==> src/rtl/uart_host_if.sv <==
// Host-side bus master for the CoreUART parallel port: TX/RX byte FIFOs plus strobe sequencer.
// Optional UART_HOST_ERR_CAPTURE_EN: sticky error flags and discard of bytes with framing/parity errors.
module uart_host_if #(
    parameter int FIFO_DEPTH = 16
) (
    input  logic       CLK,
    input  logic       RESET,
    input  logic [7:0] TX_DATA,
    input  logic       TX_WR,
    output logic       TX_FULL,
    output logic [7:0] RX_DATA,
    input  logic       RX_RD,
    output logic       RX_EMPTY,
    output logic [2:0] ERR_FLAGS,
    input  logic       ERR_CLR,
    output logic [7:0] U_DATA_OUT,
    input  logic [7:0] U_DATA_IN,
    output logic       U_CSN,
    output logic       U_WEN,
    output logic       U_OEN,
    input  logic       U_TXRDY,
    input  logic       U_RXRDY,
    input  logic       U_PARITY_ERR,
    input  logic       U_FRAMING_ERR,
    input  logic       U_OVERFLOW
);
    localparam int AW = $clog2(FIFO_DEPTH);
    localparam int CW = AW + 1;
    localparam logic [CW-1:0] FULL_CNT = CW'(FIFO_DEPTH);

    localparam logic [2:0] S_IDLE   = 3'd0;
    localparam logic [2:0] S_WR_STB = 3'd1;
    localparam logic [2:0] S_WR_REL = 3'd2;
    localparam logic [2:0] S_RD_STB = 3'd3;
    localparam logic [2:0] S_RD_CAP = 3'd4;
    localparam logic [2:0] S_RD_REL = 3'd5;

    logic [2:0]    state_q, state_d;
    logic [7:0]    tx_mem [FIFO_DEPTH];
    logic [7:0]    rx_mem [FIFO_DEPTH];
    logic [AW-1:0] tx_wr_q, tx_rd_q, rx_wr_q, rx_rd_q, rx_rd_d;
    logic [CW-1:0] tx_cnt_q, tx_cnt_d, rx_cnt_q, rx_cnt_d;
    logic          tx_push, tx_pop, rx_push, rx_pop;
    logic [7:0]    cap_data_q, rx_data_q, rx_data_d, udo_q;
    logic          cap_keep_q, cap_keep_d;
    logic [2:0]    err_q, err_d;
    logic          tx_full_q, rx_empty_q, csn_q, wen_q, oen_q;

    always_comb begin
        state_d = state_q;
        case (state_q)
            S_IDLE: begin
                // Reads win so the UART receive holding register is drained first.
                if (U_RXRDY && rx_cnt_q != FULL_CNT)   state_d = S_RD_STB;
                else if (U_TXRDY && tx_cnt_q != '0)    state_d = S_WR_STB;
            end
            S_WR_STB: state_d = S_WR_REL;
            S_WR_REL: state_d = S_IDLE;
            S_RD_STB: state_d = S_RD_CAP;
            S_RD_CAP: state_d = S_RD_REL;
            S_RD_REL: state_d = S_IDLE;
            default:  state_d = S_IDLE;
        endcase
    end

    assign tx_push  = TX_WR && (tx_cnt_q != FULL_CNT);
    assign tx_pop   = (state_q == S_WR_STB) && (tx_cnt_q != '0);
    assign rx_push  = (state_q == S_RD_REL) && cap_keep_q && (rx_cnt_q != FULL_CNT);
    assign rx_pop   = RX_RD && (rx_cnt_q != '0);
    assign tx_cnt_d = tx_cnt_q + CW'(tx_push) - CW'(tx_pop);
    assign rx_cnt_d = rx_cnt_q + CW'(rx_push) - CW'(rx_pop);
    assign rx_rd_d  = rx_pop ? rx_rd_q + AW'(1) : rx_rd_q;

    // Registered show-ahead head: a push that lands on the new read pointer bypasses the RAM.
    always_comb begin
        rx_data_d = rx_data_q;
        if (rx_cnt_d != '0)
            rx_data_d = (rx_push && rx_wr_q == rx_rd_d) ? cap_data_q : rx_mem[rx_rd_d];
    end

`ifdef UART_HOST_ERR_CAPTURE_EN
    assign cap_keep_d = !(U_FRAMING_ERR || U_PARITY_ERR);
    always_comb begin
        err_d = ERR_CLR ? 3'b000 : err_q;
        if (state_q == S_RD_CAP)
            err_d = err_d | {U_OVERFLOW, U_FRAMING_ERR, U_PARITY_ERR};
    end
`else
    logic unused_err;
    assign unused_err = ^{ERR_CLR, U_OVERFLOW, U_FRAMING_ERR, U_PARITY_ERR};
    assign cap_keep_d = 1'b1;
    assign err_d      = 3'b000;
`endif

    always_ff @(posedge CLK) begin
        if (tx_push) tx_mem[tx_wr_q] <= TX_DATA;
        if (rx_push) rx_mem[rx_wr_q] <= cap_data_q;
    end

    // Strobes are decoded from the previous state, so each bus phase trails its state by one cycle.
    always_ff @(posedge CLK or posedge RESET) begin
        if (RESET) begin
            state_q    <= S_IDLE;
            tx_wr_q    <= '0;
            tx_rd_q    <= '0;
            tx_cnt_q   <= '0;
            rx_wr_q    <= '0;
            rx_rd_q    <= '0;
            rx_cnt_q   <= '0;
            cap_data_q <= 8'h00;
            cap_keep_q <= 1'b0;
            err_q      <= 3'b000;
            rx_data_q  <= 8'h00;
            udo_q      <= 8'h00;
            tx_full_q  <= 1'b0;
            rx_empty_q <= 1'b1;
            csn_q      <= 1'b1;
            wen_q      <= 1'b1;
            oen_q      <= 1'b1;
        end else begin
            state_q    <= state_d;
            if (tx_push) tx_wr_q <= tx_wr_q + AW'(1);
            if (tx_pop)  tx_rd_q <= tx_rd_q + AW'(1);
            if (rx_push) rx_wr_q <= rx_wr_q + AW'(1);
            rx_rd_q    <= rx_rd_d;
            tx_cnt_q   <= tx_cnt_d;
            rx_cnt_q   <= rx_cnt_d;
            if (state_q == S_RD_CAP) begin
                cap_data_q <= U_DATA_IN;
                cap_keep_q <= cap_keep_d;
            end
            if (state_q == S_WR_STB) udo_q <= tx_mem[tx_rd_q];
            err_q      <= err_d;
            rx_data_q  <= rx_data_d;
            tx_full_q  <= (tx_cnt_d == FULL_CNT);
            rx_empty_q <= (rx_cnt_d == '0);
            csn_q      <= !(state_q == S_WR_STB || state_q == S_RD_STB || state_q == S_RD_CAP);
            wen_q      <= !(state_q == S_WR_STB);
            oen_q      <= !(state_q == S_RD_STB || state_q == S_RD_CAP);
        end
    end

    assign TX_FULL    = tx_full_q;
    assign RX_EMPTY   = rx_empty_q;
    assign RX_DATA    = rx_data_q;
    assign ERR_FLAGS  = err_q;
    assign U_DATA_OUT = udo_q;
    assign U_CSN      = csn_q;
    assign U_WEN      = wen_q;
    assign U_OEN      = oen_q;
endmodule
==> config.mk <==
export PLATFORM = ihp-sg13g2
export DESIGN_NAME = uart_host_if
export DESIGN_NICKNAME = d
export VERILOG_FILES = /design/src/rtl/uart_host_if.sv
export SDC_FILE = /design/constraint.sdc
export NUM_CORES = 1
export LEC_CHECK = 0
export BUFFER_PORTS_ARGS = -buffer_cell sg13g2_buf_4
export CAP_MARGIN = 40
export CELL_PAD_IN_SITES_DETAIL_PLACEMENT = 1
export CELL_PAD_IN_SITES_GLOBAL_PLACEMENT = 1
export CORE_UTILIZATION = 45
export CTS_CLUSTER_SIZE = 7
export DETAILED_ROUTE_END_ITERATION = 7
export GPL_TIMING_DRIVEN = 0
export PLACE_DENSITY_LB_ADDON = 0.12
export SLEW_MARGIN = 10
export SYNTH_ARGS = -nofsm -noshare
export SYNTH_HDL_FRONTEND = slang
export SYNTH_SLANG_ARGS = --single-unit
==> constraint.sdc <==
create_clock -name CLK -period 1.9 [get_ports CLK]
set_input_delay 0.095 -clock CLK [delete_from_list [all_inputs] [get_ports CLK]]
set_output_delay 0.095 -clock CLK [all_outputs]
set_load 0.1 [all_outputs]
==> out/results.ini <==
[die]
initial_core_util=0.455
rows=66
ios=50
die_h_um=287
core_mm2=0.0626
tapcell.inserted=0
dieArea_mm2=0.0822
die_x_um=287

[timing]
drv_fanout=0
setup_viol=0
period_share=0.984
period_minus_slack_ns=1.87
clock_skew_ns=0.0111
fin_hold_ws_ns=0.0443
max_freq_mhz=535
slew_headroom=0.824
hold_viol=0
drv_slew=0
postLayoutSetupSlackWorst_ns=0.0307
rsz0062_at_grt=true
tightest_slew_ns=0.441

[layout]
multi_input_area_mm2=0.0118
drive_above_1_share=0.132
n_fill_cell=3654
fin_cells=1696
syn2layout_area_growth_pct=22.2
final_util=0.557
seq_area_mm2=0.0154
fin_nets=1721
diodes=0
finalInstanceArea_mm2=0.0349

[power_and_ir_drop]
seq_power_share=0.454
ir_worst_vdd_mv=9.71
switchingPower_w=0.00741
p_sw_frac=0.265
p_int_w=0.0205
p_clk_frac=0.217
p_per_area_mw_per_mm2=801
combinationalPowerShare=0.329
static-leakage-power_nw=1850

[clock_network]
clk_pin_slew_ns=0.03
root_buffer=buf_8
cts_sinks=315
htreeDepth=3
cts_max_path_buffers=3
clk_latency_ns=0.33
cts_tree=done
cts_inserted_buffers=54

[route]
ant_nets=0
wl_per_cell_um=37.0
wl_um=62700
viasPerCell=6.20
vias=10500
route.detailed.drc=0
firstDrtPassIters=4
drtIter0Drc=509

[synthesis]
synth_common_cells=315 x dfrbpq_1, 306 x mux2_1, 77 x buf_1, 64 x mux4_1, 57 x nand2_1
synth_top_area_share=0.541
synth_ff_type=dfrbpq_1
synth_most_common_cell=dfrbpq_1
muxShareOfSynthArea=0.280
synth-seq-area-share=0.541
synth_top_cell_by_area=dfrbpq_1
synth_cell_types=36
syn-mean-instance-area_um2=23.3
synth-xor-area-share=0.0112
synth-simple-area-share=0.0793
ys_ff_latch=315
synth_comb_area_leader=multiplexers
syn_area_mm2=0.0285
synth_compound_gate_area_share=0.0384
synth_cells=1225
yosys-top-cells-area=dfrbpq_1 54%, mux2_1 19%, mux4_1 8.5%, buf_1 2.0%, buf_2 1.6%
yosys_warnings=1

[setup_path]
endpoint_kind=register
required_ns=2.10
rrSetupSlack_ns=0.03
worstSetupStartpointType=register
cp_max_fo=8
timing.rr.start=rx_rd_q[0]
reg2reg_depth=12
critical_path_class=register to register
cp-startpoint=rx_rd_q[0]
worstPathArrival_ns=2.06
cp-endpoint=RX_DATA[1]
reg2reg_to=RX_DATA[1]

[grt]
grt_pass1_vias=11500
grt_max_degree=9
grt-ovfl-total=0
grt_pass1_wl_um=92500
grt_antenna_before_repair=0
grt_usage=0.101

[placement]
place_ws_ns=-0.656
place_area_mm2=0.0315
dpl.hpwl_um=47500
place_congestion=0.454
placedCellCount=1600
port_buffers=33

[outcome]
outcome=complete, no violations

[hold_path]
hold_path_class=input pin to register

[run]
drv_cap=0

==> worst min path at each step <==
stage | startpoint | depth (start not counted) | endpoint | slack [ns]
finish | TX_DATA[3] | 2 | tx_mem[13][3] | 0.04
global route | TX_DATA[0] | 2 | tx_mem[5][0] | 0.004
CTS | TX_DATA[0] | 2 | tx_mem[5][0] | 0.01
detailed placement | tx_cnt_q[3] | 1 | tx_cnt_q[3] | 0.28
global placement | tx_cnt_q[3] | 1 | tx_cnt_q[3] | 0.28
floorplan | U_RXRDY | 2 | state_q[1] | 0.22
==> worst max-delay path, stage by stage (launching register included) <==
cell and delay (ns):
dfrbpq_1 0.17, buf_1 0.12, buf_4 0.16, nor2b_1 0.11, a22oi_1 0.06, buf_2 0.11
buf_1 0.10, buf_4 0.10, and4_1 0.11, nor4_2 0.14, a221oi_1 0.15, a221oi_1 0.29
a21oi_1 0.12
==> metal layers <==
layer,GRT usage,routed length (um)
Metal5,0,14
Metal4,0,576
Metal3,0.179,30700
Metal2,0.228,31500
==> power groups by stage <==
stage	clock network, W	logic (W)	registers [W]
2_1_floorplan	0	0.00561	0.0129
3_3_place_gp	0	0.00791	0.0127
3_5_place_dp	0	0.00853	0.0127
4_1_cts	0.00609	0.00879	0.0127
5_1_grt	0.00636	0.00986	0.0128
6_report	0.00606	0.00920	0.0127
==> kinds of logic after synthesis <==
family | count (synthesis)
muxes | 370
DFF | 315
and+or+nand+nor | 243
xor gates and xnor gates | 22
buffers and inverters | 171
AOI/OAI and AO/OA | 102
other | 2
==> per-stage QoR <==
stage / TNS, ns / power (W)
global route: -0.185 / 0.0291
global placement: -8.26 / 0.0206
CTS: 0 / 0.0276
finish: 0 / 0.0279
floorplan: 0 / 0.0185
detailed placement: -5.61 / 0.0213
==> registers in the layout, summed over array words and instances, names as in the netlist, 3 cells and up <==
register / cells
RX_DATA: 8
U_DATA_OUT: 8
cap_data_q: 8
rx_cnt_q: 5
rx_mem: 128
rx_rd_q: 4
rx_wr_q: 4
state_q: 3
tx_cnt_q: 5
tx_mem: 128
tx_rd_q: 4
tx_wr_q: 4
==> cells in the final DEF (no fill, tap or decap) <==
master and instances:
nor3_1 39, a221oi_1 26, or2_1 2, a22oi_1 12, a21oi_1 30, nor4_1 6, and3_1 5, or3_1 11
nand2_2 2, inv_1 29, nor2b_1 10, buf_16 51, xor2_1 5, nor4_2 7, and2_1 16, or4_1 1
or3_2 1, nand2_1 57, o21ai_1 28, buf_2 66, a21o_1 2, buf_4 56, nor2_1 27, nand2b_1 10
nand4_1 6, tielo 3, and4_1 8, nand3b_1 8, mux4_1 64, mux2_1 306, nor3_2 6, dfrbpq_1 315
xnor2_1 17, dlygate4sd3_1 11, tiehi 256, nand3_1 18, nor2_2 3, buf_8 28, buf_1 144, a21oi_2 4
==> area by class of cell <==
| type | instances | share of cell area |
|---|---|---|
| sequential | 315 | 0.443 |
| multi-input combinational | 737 | 0.338 |
| clock buffer | 57 | 0.0685 |
| timing repair buffer | 157 | 0.0543 |
| tie | 259 | 0.0539 |
| buffer | 142 | 0.0380 |
| inverter | 29 | 0.00453 |
==> repair_timing <==
item                                    CTS  global route
pin swaps                                12            30
resized for setup                        59            55
hold endpoints to repair                 11             0
endpoints found under the setup margin   17            11
hold buffers                             11             0
cloned                                    0             0
setup buffers                             3            25
Note: power is estimated with default switching activity, not from simulation.
